## config.mk

```make
export PLATFORM = asap7
export DESIGN_NAME = mem_port_arbiter
export DESIGN_NICKNAME = d
export VERILOG_FILES = /design/src/rtl/mem_port_arbiter.sv
export SDC_FILE = /design/constraint.sdc
export NUM_CORES = 1
export LEC_CHECK = 0
export BUFFER_PORTS_ARGS = -buffer_cell BUFx2_ASAP7_75t_R
export CORE_MARGIN = 0.5
export CORE_UTILIZATION = 53
export CORNER = BC
export CTS_BUF_LIST = BUFx4_ASAP7_75t_R BUFx8_ASAP7_75t_R
export CTS_CLUSTER_SIZE = 25
export DETAILED_ROUTE_END_ITERATION = 8
export PLACE_DENSITY = 0.94
export SYNTH_ARGS = -nofsm -noshare
export SYNTH_HDL_FRONTEND = slang
export SYNTH_SLANG_ARGS = --single-unit
```

## constraint.sdc

```tcl
# times in ps, capacitances in fF
create_clock -name clk_i -period 250 [get_ports clk_i]
set_clock_uncertainty 5 [all_clocks]
set_input_delay 25 -clock clk_i [delete_from_list [all_inputs] [get_ports clk_i]]
set_output_delay 25 -clock clk_i [all_outputs]
set_load 5 [all_outputs]
```

## src/rtl/mem_port_arbiter.sv

```systemverilog
// mem_port_arbiter: shares one single-ported, variable-latency memory between
// the instruction-fetch requester (IF) and the data requester (MEM stage).
//
// Serialises accesses IDLE -> BUSY -> RESP, so every access takes at least
// three cycles and two accesses never overlap. The selected request is
// latched into the registered mem_* outputs and held for the whole access.
//
// Ports:
//   clk_i, rst_i              clock, synchronous active-high reset
//   if_req_i, if_addr_i       fetch request/address (held until if_ack_o)
//   if_rdata_o, if_ack_o      fetched word, one-cycle completion pulse
//   d_req_i, d_we_i           data request, 1=store 0=load
//   d_addr_i, d_wdata_i       data address / store data (held until d_ack_o)
//   d_rdata_o, d_ack_o        load data, one-cycle completion pulse
//   mem_req_o, mem_we_o       memory request / write enable
//   mem_addr_o, mem_wdata_o   registered memory address / write data
//   mem_rdata_i, mem_ack_i    memory read data, one-cycle completion
//   stall_o                   pipeline hold while any request is pending
//   err_o                     pulses with the ack of a timed-out access
//
// Build option: define MEM_ARB_RR_EN for round-robin arbitration on
// simultaneous requests; otherwise data always wins over fetch.
module mem_port_arbiter #(
  parameter int ADDR_W      = 32,
  parameter int DATA_W      = 32,
  parameter int TIMEOUT_CYC = 255
) (
  input  logic              clk_i,
  input  logic              rst_i,
  input  logic              if_req_i,
  input  logic [ADDR_W-1:0] if_addr_i,
  output logic [DATA_W-1:0] if_rdata_o,
  output logic              if_ack_o,
  input  logic              d_req_i,
  input  logic              d_we_i,
  input  logic [ADDR_W-1:0] d_addr_i,
  input  logic [DATA_W-1:0] d_wdata_i,
  output logic [DATA_W-1:0] d_rdata_o,
  output logic              d_ack_o,
  output logic              mem_req_o,
  output logic              mem_we_o,
  output logic [ADDR_W-1:0] mem_addr_o,
  output logic [DATA_W-1:0] mem_wdata_o,
  input  logic [DATA_W-1:0] mem_rdata_i,
  input  logic              mem_ack_i,
  output logic              stall_o,
  output logic              err_o
);

  localparam int CW = $clog2(TIMEOUT_CYC + 1);
  localparam logic [CW-1:0] CNT_LAST = CW'(TIMEOUT_CYC - 1);

  typedef enum logic [1:0] {
    IDLE,
    BUSY,
    RESP
  } state_t;

  state_t        state_q;
  state_t        state_d;
  logic          gnt_d_q;
  logic          err_q;
  logic [CW-1:0] cnt_q;
  logic          pick_d;
  logic          any_req;
  logic          timeout;

`ifdef MEM_ARB_RR_EN
  // 1 when the data port won the most recent grant
  logic last_d_q;

  assign pick_d = d_req_i & (~if_req_i | ~last_d_q);
`else
  assign pick_d = d_req_i;
`endif

  assign any_req = if_req_i | d_req_i;

  // Last permitted BUSY cycle with no ack: give up at this edge
  assign timeout = (cnt_q == CNT_LAST) & ~mem_ack_i;

  always_comb begin
    state_d = state_q;
    unique case (state_q)
      IDLE: if (any_req) state_d = BUSY;
      BUSY: if (mem_ack_i | timeout) state_d = RESP;
      RESP: state_d = IDLE;
      default: state_d = IDLE;
    endcase
  end

  always_ff @(posedge clk_i) begin
    if (rst_i) begin
      state_q     <= IDLE;
      gnt_d_q     <= 1'b0;
      err_q       <= 1'b0;
      cnt_q       <= '0;
      mem_we_o    <= 1'b0;
      mem_addr_o  <= '0;
      mem_wdata_o <= '0;
      if_rdata_o  <= '0;
      d_rdata_o   <= '0;
`ifdef MEM_ARB_RR_EN
      last_d_q    <= 1'b0;
`endif
    end else begin
      state_q <= state_d;
      unique case (state_q)
        IDLE: begin
          if (any_req) begin
            gnt_d_q     <= pick_d;
            err_q       <= 1'b0;
            cnt_q       <= '0;
            mem_we_o    <= pick_d & d_we_i;
            mem_addr_o  <= pick_d ? d_addr_i : if_addr_i;
            mem_wdata_o <= pick_d ? d_wdata_i : '0;
`ifdef MEM_ARB_RR_EN
            last_d_q    <= pick_d;
`endif
          end
        end
        BUSY: begin
          if (mem_ack_i | timeout) begin
            // timed-out reads return zero; stores leave d_rdata_o alone
            mem_we_o <= 1'b0;
            err_q    <= ~mem_ack_i;
            if (!gnt_d_q)
              if_rdata_o <= mem_ack_i ? mem_rdata_i : '0;
            else if (!mem_we_o)
              d_rdata_o  <= mem_ack_i ? mem_rdata_i : '0;
          end else begin
            cnt_q <= cnt_q + 1'b1;
          end
        end
        RESP: err_q <= err_q;
        default: ;
      endcase
    end
  end

  assign mem_req_o = (state_q == BUSY);
  assign if_ack_o  = (state_q == RESP) & ~gnt_d_q;
  assign d_ack_o   = (state_q == RESP) & gnt_d_q;
  assign err_o     = (state_q == RESP) & err_q;
  assign stall_o   = (if_req_i & ~if_ack_o) | (d_req_i & ~d_ack_o);

endmodule

```

## asap7_excerpts/config.mk

```make
# From asap7/config.mk (excerpt)
# A value set with ?= is a default, which the design's own settings replace.
export DONT_USE_CELLS          = *x1p*_ASAP7* *xp*_ASAP7*
export DONT_USE_CELLS          += SDF* ICG*
export PLACE_DENSITY ?= 0.60
export MIN_ROUTING_LAYER       ?= M2
export MIN_CLK_ROUTING_LAYER   ?= M4
export MAX_ROUTING_LAYER       ?= M7
```

## asap7_excerpts/tech.lef

```lef
# From asap7/lef/asap7_tech_1x_201209.lef (excerpt)
LAYER M2
  TYPE ROUTING ;
  DIRECTION HORIZONTAL ;
  WIDTH 0.018 ;
  PITCH 0.045 0.036 ;
END M2
LAYER M3
  TYPE ROUTING ;
  DIRECTION VERTICAL ;
  PITCH 0.036 ;
  WIDTH 0.018 ;
END M3
LAYER M4
  TYPE ROUTING ;
  DIRECTION HORIZONTAL ;
  PITCH 0.048 ;
  WIDTH 0.024 ;
END M4
LAYER M5
  TYPE ROUTING ;
  DIRECTION VERTICAL ;
  PITCH 0.048 ;
  WIDTH 0.024 ;
END M5
LAYER M6
  TYPE ROUTING ;
  DIRECTION HORIZONTAL ;
  PITCH 0.064 ;
  WIDTH 0.032 ;
END M6
LAYER M7
  TYPE ROUTING ;
  DIRECTION VERTICAL ;
  PITCH 0.064 ;
  WIDTH 0.032 ;
  TYPE ROUTING ;
  DIRECTION VERTICAL ;
END M7
# From asap7/lef/asap7sc7p5t_28_R_1x_220121a.lef (excerpt)
SITE asap7sc7p5t
  CLASS CORE ;
  SIZE 0.054 BY 0.270 ;
END asap7sc7p5t
```

## asap7_excerpts/setRC.tcl

```tcl
# From asap7/setRC.tcl (excerpt)
# kohm/um and fF/um, for estimates until the routed wires are extracted.
set_layer_rc -layer M2 -resistance 4.62311E-02 -capacitance 1.84542E-01
set_layer_rc -layer M3 -resistance 3.63251E-02 -capacitance 1.53955E-01
set_layer_rc -layer M4 -resistance 2.03083E-02 -capacitance 1.89434E-01
set_layer_rc -layer M5 -resistance 1.93005E-02 -capacitance 1.71593E-01
set_layer_rc -layer M6 -resistance 1.18619E-02 -capacitance 1.76146E-01
set_layer_rc -layer M7 -resistance 1.25311E-02 -capacitance 1.47030E-01
set_wire_rc -signal -resistance 3.23151E-02 -capacitance 1.73323E-01
set_wire_rc -clock -resistance 5.13971E-02 -capacitance 1.44549E-01
```

## asap7_excerpts/cells.lib

```liberty
/* An excerpt, not the whole library; the values are those that the flow read. Cells: for some kinds
   of gate, the type with the most instances after synthesis of run 1. It also covers part of the
   worst setup path after synthesis of run 1. Some of that path's arcs have their delay table, in
   full. Where several tables fit an arc's edges, the slowest sets its delay; tables that set no
   delay on this path are left out. The other tables are samples, cut to their first index points.
   All files have the units and conditions of the first. Other cells, attributes and tables are
   omitted. */
/* asap7/lib/NLDM/asap7sc7p5t_INVBUF_RVT_FF_nldm_220122.lib.gz */
library (asap7sc7p5t_INVBUF_RVT_FF_nldm_211120) {
  delay_model : table_lookup;
  capacitive_load_unit (1,ff);
  leakage_power_unit : "1pW";
  time_unit : "1ps";
  voltage_unit : "1V";
  nom_temperature : 0;
  nom_voltage : 0.77;
  operating_conditions (PVT_0P77V_0C) {
    process : 1;
    temperature : 0;
    voltage : 0.77;
  }
  lu_table_template (delay_template_7x7_x1) {
    variable_1 : input_net_transition;
    variable_2 : total_output_net_capacitance;
  }
  cell (BUFx2_ASAP7_75t_R) {
    area : 0.0729;
    leakage_power () {
      value : 86.9786;
    }
    pin (Y) {
      direction : output;
      function : "A";
      timing () {
        related_pin : "A";
        timing_sense : positive_unate;
        timing_type : combinational;
        cell_rise (delay_template_7x7_x1) {
          index_1 ("5, 10, 20, 40, 80, 160, 320");
          index_2 ("1.44, 2.88, 5.76, 11.52, 23.04, 46.08, 92.16");
          values ( \
            "12.833, 15.1458, 19.2469, 27.0069, 42.2618, 72.6543, 133.354", \
            "14.375, 16.6819, 20.7855, 28.5441, 43.7948, 74.1835, 134.892", \
            "17.1077, 19.4002, 23.4934, 31.2509, 46.5124, 76.8973, 137.61", \
            "20.8177, 23.184, 27.2907, 35.1222, 50.3904, 80.7705, 141.482", \
            "25.6039, 28.1015, 32.3042, 40.0777, 55.4388, 85.8452, 146.558", \
            "31.6728, 34.398, 38.8072, 46.5747, 61.8341, 92.0182, 152.527", \
            "38.4882, 41.6179, 46.4592, 54.3858, 69.8277, 100.137, 160.306" \
          );
        }
      }
    }
    pin (A) {
      direction : input;
      capacitance : 0.577042;
    }
  }
  cell (INVx1_ASAP7_75t_R) {
    area : 0.04374;
    leakage_power () {
      value : 32.6162;
    }
    pin (Y) {
      direction : output;
      function : "!A";
      timing () {
        related_pin : "A";
        timing_sense : negative_unate;
        timing_type : combinational;
        cell_rise (delay_template_7x7_x1) {
          index_1 ("5, 10, 20, 40, 80, 160, 320");
          index_2 ("0.72, 1.44, 2.88, 5.76, 11.52, 23.04, 46.08");
          values ( \
            "5.14806, 7.10554, 10.9386, 18.4988, 33.611, 63.8098, 124.057", \
            "6.61307, 8.77241, 12.5882, 20.1878, 35.2695, 65.3812, 125.717", \
            "8.68634, 11.5546, 16.0743, 23.6779, 38.7117, 68.7532, 129.057", \
            "11.5826, 15.3862, 21.4407, 30.6086, 45.8807, 76.0423, 136.01", \
            "15.5679, 20.7902, 28.861, 41.2033, 59.6935, 89.9615, 149.886", \
            "21.3729, 28.3053, 39.0587, 55.8996, 80.5968, 117.616, 178.899", \
            "30.1036, 39.2435, 53.6985, 75.924, 109.691, 159.007, 233.942" \
          );
        }
      }
    }
    pin (A) {
      direction : input;
      capacitance : 0.683716;
    }
  }
}
/* asap7/lib/NLDM/asap7sc7p5t_OA_RVT_FF_nldm_211120.lib.gz */
library (asap7sc7p5t_OA_RVT_FF_nldm_211120) {
  lu_table_template (delay_template_7x7_x1) {
    variable_1 : input_net_transition;
    variable_2 : total_output_net_capacitance;
  }
  cell (OAI22x1_ASAP7_75t_R) {
    area : 0.1458;
    pin (Y) {
      direction : output;
      function : "(!A1 * !A2) + (!B1 * !B2)";
      timing () {
        related_pin : "A2";
        timing_sense : negative_unate;
        timing_type : combinational;
        when : "(!A1 * B1 * !B2)";
        cell_fall (delay_template_7x7_x1) {
          index_1 ("5, 10, 20, 40, 80, 160, 320");
          index_2 ("0.72, 1.44, 2.88, 5.76, 11.52, 23.04, 46.08");
          values ( \
            "6.94884, 8.45835, 11.4301, 17.2277, 28.698, 51.6401, 97.4793", \
            "8.39752, 9.91296, 12.8693, 18.6611, 30.1888, 53.0798, 98.9272", \
            "10.3828, 12.3343, 15.8178, 21.7465, 33.1415, 56.0257, 101.883", \
            "12.8681, 15.4602, 20.0314, 27.3704, 39.3504, 62.3949, 108.431", \
            "15.8736, 19.3218, 25.2681, 34.9945, 50.2744, 74.7643, 120.684", \
            "19.3612, 23.8672, 31.6889, 44.4085, 64.6832, 96.3763, 145.72", \
            "22.835, 28.8255, 38.9396, 55.7316, 82.7521, 124.546, 187.809" \
          );
        }
      }
    }
    pin (A1) {
      direction : input;
      capacitance : 1.19764;
    }
    pin (A2) {
      direction : input;
      capacitance : 1.33519;
    }
    pin (B1) {
      direction : input;
      capacitance : 1.10439;
    }
    pin (B2) {
      direction : input;
      capacitance : 1.24926;
    }
  }
}
/* asap7/lib/NLDM/asap7sc7p5t_SIMPLE_RVT_FF_nldm_211120.lib.gz */
library (asap7sc7p5t_SIMPLE_RVT_FF_nldm_250407) {
  cell (AND2x2_ASAP7_75t_R) {
    area : 0.08748;
    cell_leakage_power : 91.3895;
    leakage_power () {
      value : 91.3895;
    }
    pin (Y) {
      direction : output;
      function : "(A * B)";
    }
    pin (A) {
      direction : input;
      capacitance : 0.565527;
    }
    pin (B) {
      direction : input;
      capacitance : 0.577011;
    }
  }
}
/* asap7/lib/NLDM/asap7sc7p5t_SEQ_RVT_FF_nldm_220123.lib */
library (asap7sc7p5t_SEQ_RVT_FF_nldm_220123) {
  power_lut_template (passive_power_template_7x1) {
    variable_1 : input_transition_time;
  }
  cell (DFFHQNx1_ASAP7_75t_R) {
    area : 0.2916;
    leakage_power () {
      value : 150.698;
    }
    pin (QN) {
      direction : output;
      function : "IQN";
    }
    pin (CLK) {
      direction : input;
      capacitance : 0.52201;
      internal_power () {
        when : "(!D * !QN)";
        fall_power (passive_power_template_7x1) {
          index_1 ("5, 10");
          values ( \
            "0.729938, 0.724046" \
          );
        }
      }
    }
    pin (D) {
      direction : input;
      capacitance : 0.62135;
    }
    ff (IQN,IQNN) {
      clocked_on : "CLK";
      next_state : "!D";
    }
  }
}
```

* Word-level counts from Yosys, hierarchy flattened
Cells that the tools add are included.
** Storage, ports and cells
- Register bits after elaboration :: 141
- Output and inout port bits :: 134
- Word-level logic and storage cells :: 54
** Cells by class
- Add/subtract/negate cells :: 1
- Bitwise gates (word level) :: 15
- Reduce and logical (&&, ||, !) cells :: 8
- Equality and inequality tests :: 6
- Mux-type cells :: 15
** Operator list (count)
- 32-bit 2-to-1 mux :: 3
- 8-bit 2-to-1 mux :: 2
- 8-bit one-hot mux with 2 select lines :: 1
- 3-bit AND reduction :: 3
- 8-bit by 1-bit adder with 8-bit output, second input constant :: 1
- 8-bit == test, second input constant :: 1
- 1-bit AND :: 7
- 1-bit inverter :: 5
- 1-bit 2-to-1 mux :: 4
- 2-bit 2-to-1 mux :: 2
- 2-bit inequality test, second input constant :: 2
- 1-bit one-hot mux with 2 select lines :: 2
- 2-bit one-hot mux with 2 select lines :: 1
- 2-bit AND reduction :: 2
- 4-bit AND reduction :: 1
- 1-bit bitwise OR :: 3
- 2-bit by 1-bit == test with 1-bit output, second input constant :: 1
- 2-bit == test, second input constant :: 1
- 2-bit logical NOT :: 1
- 2-bit by 1-bit inequality test with 1-bit output, second input constant :: 1
- 2-bit nonzero test :: 1

* Logic depth before layout (Yosys ltp)
Gate-level depths: netlist of run 1.
- Depth after elaboration :: 5
- Depth in mapped cells :: 6
- Mapped depth without buffers :: 4

* Worst setup path after synthesis of run 1
OpenSTA, ideal clock, no wires.
- Path type :: register -> output
- Start :: reg state_q[1]
- End :: out stall_o
- Path buffers :: 2
- Required time :: 220.0 ps
- Setup slack :: 52.1 ps
- Data arrival time :: 167.9 ps
- Stages on the path, launching flop included :: 6
- Path through :: DFFHQNx1 INVx1 BUFx2 BUFx2 AND3x1 OAI22x1
** On the way
- Cells in the longest elaborated chain, start to end :: 5
** RTL lines
- start, declared :: line 59 : state_t state_q;
- start signal, assigned :: line 107 : state_q <= state_d;
- 2-bit == test :: line 142 : assign if_ack_o = (state_q == RESP) & ~gnt_d_q;
- 1-bit AND :: line 142
- via if_ack_o :: line 33 : output logic if_ack_o,
- 1-bit inverter :: line 145 : assign stall_o = (if_req_i & ~if_ack_o) | (d_req_i & ~d_ack_o);
- 1-bit AND :: line 145
- 1-bit bitwise OR :: line 145
- end, declared :: line 46 : output logic stall_o,
The timed path passes the listed nets, and every way through them passes these cells.

* Final worst setup path of run 1
- Start :: reg gnt_d_q
- End :: out stall_o
** On the way
- Cells in the longest elaborated chain, start to end :: 5
** RTL lines
- start, declared :: line 61 : logic gnt_d_q;
- start signal, assigned :: line 111 : gnt_d_q <= pick_d;
- 1-bit inverter :: line 142
- 1-bit AND :: line 142
- 1-bit inverter :: line 145
- 1-bit AND :: line 145
- 1-bit bitwise OR (*) :: line 145
Every way passes the cells marked *; elsewhere a longest branch is shown, timed or not.

* The excerpt's cells in the synthesized netlist of run 1
** Cells by type
- INVx1 :: count 174, area 7.611 sq um
- DFFHQNx1 :: count 141, area 41.116 sq um
- AND2x2 :: count 67, area 5.861 sq um
- BUFx2 :: count 67, area 4.884 sq um
- OAI22x1 :: count 2, area 0.292 sq um
- other types (21) :: count 348, area 40.124 sq um
- all cells :: count 799, area 99.888 sq um

* Slew, load and delay along the worst setup path after synthesis of run 1
OpenSTA, ideal clock, no wires.
** Launch
- Path type :: register -> output
- Clock arrival at the launching flip-flop :: 0.0 ps
** Arcs
- DFFHQNx1 :: timing arc CLK -> QN, edge in and out rise -> fall, slew at the input 0.0 ps, load capacitance 4.54 fF, cell delay 45.1 ps
- INVx1 :: timing arc A -> Y, edge in and out fall -> rise, slew at the input 32.5 ps, load capacitance 1.73 fF, cell delay 15.1 ps
- BUFx2 :: timing arc A -> Y, edge in and out rise -> rise, slew at the input 18.4 ps, load capacitance 5.65 fF, cell delay 22.9 ps
- BUFx2 :: timing arc A -> Y, edge in and out rise -> rise, slew at the input 19.8 ps, load capacitance 5.47 fF, cell delay 23.0 ps
- AND3x1 :: timing arc B -> Y, edge in and out rise -> rise, slew at the input 19.3 ps, load capacitance 6.34 fF, cell delay 36.1 ps
- OAI22x1 :: timing arc A2 -> Y, edge in and out rise -> fall, slew at the input 41.6 ps, load capacitance 5.00 fF, cell delay 25.7 ps
** At the end point
- Data arrival time :: 167.9 ps
- Required time :: 220.0 ps
- Setup slack :: 52.1 ps

==> flow_summary_export.csv, run 1 <==
group,metric,value,unit
run_status,status,"finished, final reports clean",
cts,cts-resized-gates,0,
hold_path,hold_path.class,"in -> reg",
sta,period_needed,242,ps
sta,grt_setup_unrepaired,"no",
routing,route.m3.wl,1320,um
yosys,synth_nets,933,
yosys,yosysSeqAreaShare,41.2,%
sta,tightest_slew,202,ps
global_routing,grt.m3_usage,30.7,%
yosys,yosys_most_used_dff,"DFFHQNx1",
final_layout,area_delta_synth_final,34.9,%
critical_path,startpoint_type,"flip-flop",
global_routing,m4_usage,6.51,%
cts,root_buffer,"BUFx4",
place,place_hpwl,1650,um
yosys,synthArstFlopShare,0,%
final_layout,final_nets,1328,
routing,wl_m4,407,um
power_and_ir_drop,p_leak,0.0836,uW
global_routing,grt_busiest_layer,"M2",
cts,path_clk_slew,14,ps
cts,cts_made_buffers,17,
floorplan,core_area,184,um2
routing,vias,9308,
global_routing,grt_pass1_wl,4110,um
global_routing,use_m2,30.9,%
floorplan,fp.dieW,14.7,um
floorplan,die_y,14.7,um
power_and_ir_drop,power,2230,uW
final_layout,drive_above_1_share,54.3,%
critical_path,required,220,ps
yosys,avgSynthCellArea,0.125,um2
global_routing,overflow,0,
routing,drt_pass1_iterations,4,
sta,max_freq,4130,MHz
yosys,synth_top_cell_area_share,41.2,%
cts,cts_tree,"done",
power_and_ir_drop,cellPowerDensity,16600,nW/um2
cts,cts.sinks,141,
routing,first_iter_violations,168,
run,maxCapViolCount,0,
global_routing,track_usage,14.9,%
final_layout,antennaDiodeCount,0,
floorplan,die_area,217,um2
yosys,synth-seq-cells,141,
routing,routed_wl,2690,um
floorplan,rows,50,
floorplan,initial_core_util,54.2,%
sta,totalNegativeSetupSlack,0,ps
floorplan,ioPinCount,268,
cts,cts_htree_levels,4,
place,place_congestion,0.595,
sta,maxSlewHeadroom,36.9,%
yosys,synthCells,799,
cts,cts_hold_buf,160,
routing,wl_per_cell,2.06,um
critical_path,arrival,212,ps
power_and_ir_drop,ir_worst_vdd,4920,uV
global_routing,first_global_vias,8712,
sta,finalSetupViolCount,0,
yosys,synth_area_leaders,"DFFHQNx1, INVx1, AOI221x1, AND2x2, BUFx2",
yosys,yosys_warnings,1,
sta,final.period_utilization,96.9,%
routing,m2_length,844,um
cts,post-cts-setup-buffer-count,0,
yosys,netlist_area,99.9,um2
sta,hold_viol,0,
cts,clk_latency,57,ps
critical_path,crit_fanout,33,
place,port_buffers,267,
yosys,synth_top_area_cell,"DFFHQNx1",
cts,cts_max_path_buffers,2,
routing,antenna_left,0,
yosys,yosysUniqueCellTypes,26,
critical_path,endpoint_kind,"primary output",
sta,maxSlewViolCount,0,
global_routing,grt_max_degree,103,
routing,vias_per_cell,7.13,
routing,drc,0,
critical_path,crit_type,"reg -> out",
layout by cell type (no fill, tap or decap), drive strengths merged:
master	synthesis	final
BUF	72	467
INV	174	185
DFFHQN	141	141
AND2	67	67
AND3	46	46
OR5	36	36
OA21	36	36
OA211	35	35
AO21	34	34
OR2	33	33
AO32	33	33
AO22	32	32
AOI221	31	31
OR3	6	6
NOR2	4	4
OR4	3	3
OAI21	3	3
AO31	3	3
NAND2	2	2
OAI22	2	2
AND5	2	2
AOI21	2	2
XOR2	1	1
AOI211	1	1
cell type report:
| type | count | area (um2) |
|---|---|---|
| inverter | 174 | 7.63 |
| timing repair buffer | 448 | 33.4 |
| fill | 737 | 49.7 |
| sequential | 141 | 41.1 |
| clock inverter | 11 | 0.846 |
| tap | 100 | 2.92 |
| clock buffer | 19 | 3.25 |
| multi-input combinational | 412 | 45.6 |
critical path: stages (launching register included):
cell and delay, ps:
DFFHQNx1 43, BUFx3 35, AND3x1 35, OAI22x1 14, BUFx2 23
cell usage after synthesis, types with 4 or more instances:
library cell / n
INVx1: 174
DFFHQNx1: 141
AND2x2: 67
BUFx2: 67
AND3x1: 46
OA21x2: 36
OR5x1: 36
OA211x2: 35
AO21x1: 34
AO32x1: 33
OR2x2: 33
AO22x1: 32
AOI221x1: 31
OR3x1: 6
BUFx6f: 4
NOR2x1: 4
metrics by stage:
| stage | instance area (um2) | cells | setup WS [ps] | hold WS (ps) | util (%) |
|---|---|---|---|---|---|
| detailed placement | 119 | 1112 | 45.0 | 34.5 | 64.4 |
| floorplan | 99.9 | 799 | 52.1 | 22.6 | - |
| global route | 135 | 1305 | 1.06 | 0.000812 | 73.0 |
| global placement | 119 | 1112 | 46.3 | 34.3 | 64.4 |
| finish | 135 | 1305 | 7.65 | 2.71 | 73.0 |
| CTS | 135 | 1302 | 13.0 | 0.195 | 72.9 |
layer usage:
metal,share of wire [%],vias to the layer above
M7,0,-
M6,0,0
M5,4.3,0
M4,15,154
M3,49,870
M2,31,4749
M1,-,3535
report_power, final:
part / switching (uW) / internal [uW] / total (uW)
Combinational: 302 / 274 / 576
Clock: 346 / 357 / 704
Sequential: 23.6 / 930 / 953
Total: 672 / 1560 / 2230
flip-flops by register name, indices dropped and copies added (netlist names):
| register | cells |
|---|---|
| d_rdata_o | 32 |
| if_rdata_o | 32 |
| mem_addr_o | 32 |
| mem_wdata_o | 32 |
| cnt_q | 8 |
| state_q | 2 |
| err_q | 1 |
| gnt_d_q | 1 |
| mem_we_o | 1 |
kinds of logic (layout without fill, tap and decap cells):
| family | after synthesis | after routing | share of synthesized area, % |
|---|---|---|---|
| buffers and inverters | 246 | 652 | 13.2 |
| XOR/XNOR | 1 | 1 | 0.161 |
| AND/OR/NAND/NOR | 199 | 199 | 18.6 |
| AO/OA/AOI/OAI | 212 | 212 | 26.9 |
| flip-flops | 141 | 141 | 41.2 |
worst paths after layout:
path                                    start                           to  slack, ps  cells past startpoint
setup / recovery         gnt_d_q$_SDFFE_PP0P_                      stall_o          8                      4
hold / removal                mem_rdata_i[12]   d_rdata_o[12]$_SDFFE_PP0P_          3                      4
setup reg to reg      state_q[1]$_SDFFE_PP0P_  if_rdata_o[22]$_SDFFE_PP0P_         36                      5
hold reg to reg   if_rdata_o[23]$_SDFFE_PP0P_  if_rdata_o[23]$_SDFFE_PP0P_         38                      1
Power figures use the tool's default switching activity.
==> inputs of run 2 (changes only) <==
==> config.mk (replaced) <==
export PLATFORM = asap7
export DESIGN_NAME = mem_port_arbiter
export DESIGN_NICKNAME = d
export VERILOG_FILES = /design/src/rtl/mem_port_arbiter.sv
export SDC_FILE = /design/constraint.sdc
export NUM_CORES = 1
export LEC_CHECK = 0
export CAP_MARGIN = 10
export CORE_MARGIN = 0.5
export CORE_UTILIZATION = 60
export CORNER = BC
export CTS_BUF_LIST = BUFx4_ASAP7_75t_R BUFx8_ASAP7_75t_R
export CTS_CLUSTER_SIZE = 25
export DETAILED_ROUTE_END_ITERATION = 8
export DONT_BUFFER_PORTS = 1
export PLACE_DENSITY = 0.88
export SYNTH_ARGS = -nofsm -noshare
export SYNTH_HDL_FRONTEND = slang
export SYNTH_SLANG_ARGS = --single-unit
==> run 2 against run 1 <==
Non-clock buffer count shrank 129. Cell area decreased by 6.9%. Combinational power fell by 9.2%. Maximum frequency up 7.1%. Cell count shrank 10%. First-iteration DRC count up 110%. Sequential share of layout area increased by 2.3 points. Global-route usage down 0.15 points. Die area fell by 11%. Via count down 3.0%. Register-to-register slack lost 9 ps. Flip-flop and latch count unchanged. Critical path type unchanged. Critical endpoint unchanged.
==> flow_summary_export.csv, run 2 (synthesis results as in run 1) <==
group,metric,value,unit
place,place_congestion,0.622,
cts,cts_tree,"done",
sta,tightest_slew,140,ps
sta,hold_viol,0,
routing,first_iter_violations,350,
hold_path,hold_end,"d_rdata_o[15]$_SDFFE_PP0P_",
critical_path,cp_slowest_cell,"DFFHQNx1",
run_status,status,"finished, final reports clean",
routing,routed_wl,2710,um
cts,cts.sinks,141,
critical_path,rr_startpoint,"state_q[1]$_SDFFE_PP0P_",
final_layout,drive_above_1_share,48.9,%
power_and_ir_drop,p_leak,0.0761,uW
routing,vias_per_cell,7.70,
routing,vias,9030,
final_layout,multiInputGateArea,45.6,um2
floorplan,die_area,193,um2
final_layout,final_nets,1199,
hold_path,hold_path.class,"in -> reg",
sta,max_freq,4420,MHz
place,port_buffers,0,
cts,post-cts-setup-buffer-count,0,
sta,period_needed,226,ps
place,place_hpwl,1500,um
routing,m2_length,804,um
final_layout,final_common_cell,"BUFx2",
final_layout,seq_area,41.1,um2
global_routing,grt_max_degree,66,
floorplan,ioPinCount,268,
cts,cts_made_buffers,17,
sta,totalNegativeSetupSlack,0,ps
global_routing,grt_pass1_wl,3720,um
cts,path_clk_slew,15,ps
power_and_ir_drop,cellPowerDensity,17500,nW/um2
routing,antenna_left,0,
critical_path,crit_path_start,"state_q[1]$_SDFFE_PP0P_",
hold_path,worstHoldPathCells,4,
critical_path,required,220,ps
critical_path,r2r_end,"if_rdata_o[18]$_SDFFE_PP0P_",
sta,grt_setup_unrepaired,"no",
global_routing,overflow,0,
critical_path,crit_type,"reg -> out",
hold_path,hp-start,"mem_rdata_i[15]",
routing,route.m3.wl,1290,um
sta,maxSlewHeadroom,56.4,%
floorplan,initial_core_util,61.2,%
final_layout,final_cell_mix,"BUFx2, INVx1, DFFHQNx1",
sta,maxSlewViolCount,0,
critical_path,startpoint_type,"flip-flop",
sta,finalSetupViolCount,0,
floorplan,rows,47,
final_layout,antennaDiodeCount,0,
critical_path,endpoint_kind,"primary output",
critical_path,cp_cell_sequence,"INVx1, AND3x1, OAI22x1",
routing,drc,0,
floorplan,core_area,163,um2
floorplan,die_y,13.9,um
sta,timing.final.ws_setup,23.8,ps
cts,cts_max_path_buffers,2,
final_layout,area_delta_synth_final,25.5,%
routing,top_layer_used,"M5",
routing,wl_m4,488,um
routing,drt_pass1_iterations,4,
floorplan,fp.dieW,13.9,um
run,maxCapViolCount,0,
sta,final.period_utilization,90.5,%
cts,cts-resized-gates,0,
power_and_ir_drop,ir_worst_vdd,7650,uV
critical_path,rrSetupSlack,27,ps
critical_path,r2r_cells,6,
cts,cts_htree_levels,4,
cts,clk_latency,58,ps
critical_path,critPathMaxStageDelay,52,ps
place,pre_cts_ws,33.2,ps
global_routing,track_usage,14.8,%
global_routing,first_global_vias,7799,
critical_path,arrival,196,ps
final_layout,num-fill-cells,595,
critical_path,crit_fanout,8,
cts,root_buffer,"BUFx4",
routing,wl_per_cell,2.31,um
[run 2: metal layers]
metal,vias to the layer above,GRT usage [%]
M1,3279,-
M2,4480,30.4
M3,1096,30.0
M4,175,7.21
M5,0,4.43
M6,0,0
M7,-,0
[run 2: worst max-delay path by stage]
stage,slack [ps],endpoint
3_3_place_gp,40,cnt_q[6]$_SDFFE_PP0P_
4_1_cts,22,d_ack_o
2_1_floorplan,52,stall_o
5_1_grt,12,d_ack_o
3_5_place_dp,33,cnt_q[6]$_SDFFE_PP0P_
6_report,24,stall_o
[run 2: metrics by stage]
| stage | hold slack, ps | area [um2] | total power, uW | util, % | std cells |
|---|---|---|---|---|---|
| floorplan | 22.6 | 99.9 | 1350 | - | 799 |
| global placement | 21.5 | 99.0 | 1360 | 60.7 | 840 |
| detailed placement | 21.9 | 99.0 | 1370 | 60.7 | 840 |
| CTS | -19.1 | 116 | 2130 | 71.3 | 1047 |
| global route | 0.428 | 125 | 2240 | 76.9 | 1172 |
| finish | 2.73 | 125 | 2200 | 76.9 | 1172 |
[run 2: power breakdown]
| part | internal [uW] | switching [uW] |
|---|---|---|
| logic | 234 | 290 |
| clock network | 365 | 359 |
| registers | 929 | 24.3 |
| total | 1530 | 673 |
[run 2: layout make-up]
| class | count | share of cell area (%) |
|---|---|---|
| Clock inverter | 13 | 1.04 |
| Timing Repair Buffer | 319 | 19.0 |
| Sequential cell | 141 | 32.8 |
| Tap cell | 94 | 2.19 |
| Inverter | 174 | 6.08 |
| Clock buffer | 19 | 2.59 |
| Multi-Input combinational cell | 412 | 36.4 |
[run 2: timing repair]
item | 4_1_cts | 5_1_grt
endpoints found under the setup margin | 0 | 0
hold endpoints to repair | 140 | 66
hold buffers | 175 | 125
[run 2: worst max-delay path: cells and delay by family, from the launching register on]
family | cells | cell delay [ps]
DFF | 1 | 52
buffers and inverters | 1 | 31
and+or+nand+nor | 1 | 31
AOI/OAI and AO/OA | 1 | 22
==> inputs of run 3 (changes only) <==
--- a/config.mk
+++ b/config.mk
@@ -14,6 +14,7 @@
 export DETAILED_ROUTE_END_ITERATION = 8
 export DONT_BUFFER_PORTS = 1
 export PLACE_DENSITY = 0.88
+export REMOVE_ABC_BUFFERS = 1
 export SYNTH_ARGS = -nofsm -noshare
 export SYNTH_HDL_FRONTEND = slang
 export SYNTH_SLANG_ARGS = --single-unit
==> run 3 against run 2 <==
Sequential share of layout area fell by 0.21 points. Critical path depth did not move. Cell count rose by 0.85%. Die area did not move. Highest routed layer unchanged. Combinational power rose by 2%. Total power rose by 0.97%. Cell area rose by 0.65%. Via count rose by 3.4%.
==> flow_summary_export.csv, run 3 (synthesis results as in run 1) <==
group,metric,value,unit
run_status,status,"finished, final reports clean",
global_routing,grt_max_degree,65,
critical_path,crit_type,"reg -> out",
cts,root_buffer,"BUFx4",
power_and_ir_drop,ir_worst_vdd,6410,uV
global_routing,grt.m3_usage,31.5,%
place,postPlaceCellArea,99.0,um2
place,place_congestion,0.640,
sta,grt_setup_unrepaired,"no",
floorplan,core_area,163,um2
power_and_ir_drop,clkPwrFrac,33.2,%
sta,finalSetupViolCount,0,
global_routing,use_m2,31.1,%
final_layout,area_delta_synth_final,26.3,%
floorplan,initial_core_util,61.2,%
cts,cts_tree,"done",
power_and_ir_drop,seqPwrFrac,42.9,%
floorplan,rows,47,
place,port_buffers,0,
routing,antenna_left,0,
critical_path,arrival,210,ps
floorplan,die_area,193,um2
routing,m2_length,813,um
sta,period_needed,240,ps
run,maxCapViolCount,0,
global_routing,first_global_vias,7899,
routing,first_iter_violations,261,
cts,path_clk_slew,15,ps
critical_path,required,220,ps
sta,max_freq,4170,MHz
sta,maxSlewViolCount,0,
sta,totalNegativeSetupSlack,0,ps
global_routing,m4_usage,7.95,%
final_layout,final_nets,1210,
power_and_ir_drop,swShare,30.7,%
cts,clk_latency,58,ps
floorplan,die_y,13.9,um
routing,vias,9338,
power_and_ir_drop,internal_power,1540,uW
place,place_hpwl,1560,um
cts,cts_max_path_buffers,2,
power_and_ir_drop,power_switching,681,uW
power_and_ir_drop,cellPowerDensity,17600,nW/um2
routing,wl_per_cell,2.42,um
critical_path,crit_fanout,15,
cts,post-cts-setup-buffer-count,0,
final_layout,final_area,126,um2
cts,cts_htree_levels,4,
routing,routed_wl,2870,um
final_layout,drive_above_1_share,49.4,%
power_and_ir_drop,p_leak,0.0765,uW
critical_path,startpoint_type,"flip-flop",
critical_path,r2r_cells,6,
final_layout,antennaDiodeCount,0,
global_routing,overflow,0,
routing,wl_m4,495,um
power_and_ir_drop,combPwrFrac,23.9,%
routing,vias_per_cell,7.90,
critical_path,cp_slowest_cell,"DFFHQNx1",
hold_path,worstHoldPathCells,4,
final_layout,post-route-util,77.4,%
hold_path,hold_path.class,"in -> reg",
critical_path,endpoint_kind,"primary output",
cts,cts.sinks,141,
routing,route.m3.wl,1440,um
global_routing,grt_pass1_wl,3810,um
final_layout,fin_cells,1182,
floorplan,ioPinCount,268,
sta,hold_viol,0,
sta,final.period_utilization,96.0,%
sta,holdWs,1.96,ps
routing,drt_pass1_iterations,4,
critical_path,critPathMaxStageDelay,51,ps
cts,cts_made_buffers,17,
global_routing,track_usage,15.3,%
sta,tightest_slew,151,ps
critical_path,cp_cell_sequence,"INVx1, AND3x1, OAI22x1",
routing,drc,0,
floorplan,fp.dieW,13.9,um
sta,maxSlewHeadroom,53.0,%
place,place_inst,841,
final_layout,final_cell_mix,"BUFx2, INVx1, DFFHQNx1",
final_layout,final_common_cell,"BUFx2",
global_routing,grt_busiest_layer,"M3",
[run 3: final timing paths]
path,startpoint,endpoint,slack [ps]
max,state_q[1]$_SDFFE_PP0P_,stall_o,10
min reg2reg,if_rdata_o[24]$_SDFFE_PP0P_,if_rdata_o[24]$_SDFFE_PP0P_,38
max reg2reg,state_q[1]$_SDFFE_PP0P_,if_rdata_o[3]$_SDFFE_PP0P_,17
min,mem_rdata_i[11],d_rdata_o[11]$_SDFFE_PP0P_,2
[run 3: area by class of cell]
class / count / area [um2]
clock inverter: 11 / 1.25
timing repair buffer: 330 / 24.5
multi-input combinational: 412 / 45.6
clock buffer: 20 / 3.35
inverter: 174 / 7.63
tap: 94 / 2.74
sequential: 141 / 41.1
fill: 524 / 36.9
[run 3: power groups by stage]
| stage | Clock [uW] | Sequential [uW] | Combinational [uW] |
|---|---|---|---|
| 6_report | 738 | 952 | 531 |
| 5_1_grt | 754 | 954 | 544 |
| 4_1_cts | 734 | 951 | 463 |
| 3_5_place_dp | 0 | 977 | 392 |
| 3_3_place_gp | 0 | 976 | 383 |
| 2_1_floorplan | 0 | 983 | 341 |
[run 3: worst max-delay path: cells and delay by family, from the launching register on]
kind | cells | cell delay [ps]
buf+inv | 1 | 43
flops | 1 | 51
simple gates | 1 | 33
compound gates | 1 | 23
[run 3: per-stage QoR]
step | power, uW | worst slack (ps)
final | 2220 | 10.0
after global routing | 2250 | 5.30
after CTS | 2150 | 13.4
after detailed placement | 1370 | 38.9
after global placement | 1360 | 45.3
after floorplan | 1320 | -81.0
[run 3: what timing repair did]
item / 4_1_cts / 5_1_grt
hold buffers: 176 / 134
gates resized for setup: 0 / 0
endpoints found under the hold margin: 136 / 75
[run 3: per-layer routing]
| layer | part of all wire, % | vias to the layer above |
|---|---|---|
| M1 | - | 3300 |
| M2 | 28 | 4710 |
| M3 | 50 | 1163 |
| M4 | 17 | 165 |
| M5 | 4.1 | 0 |
| M6 | 0 | 0 |
| M7 | 0 | - |
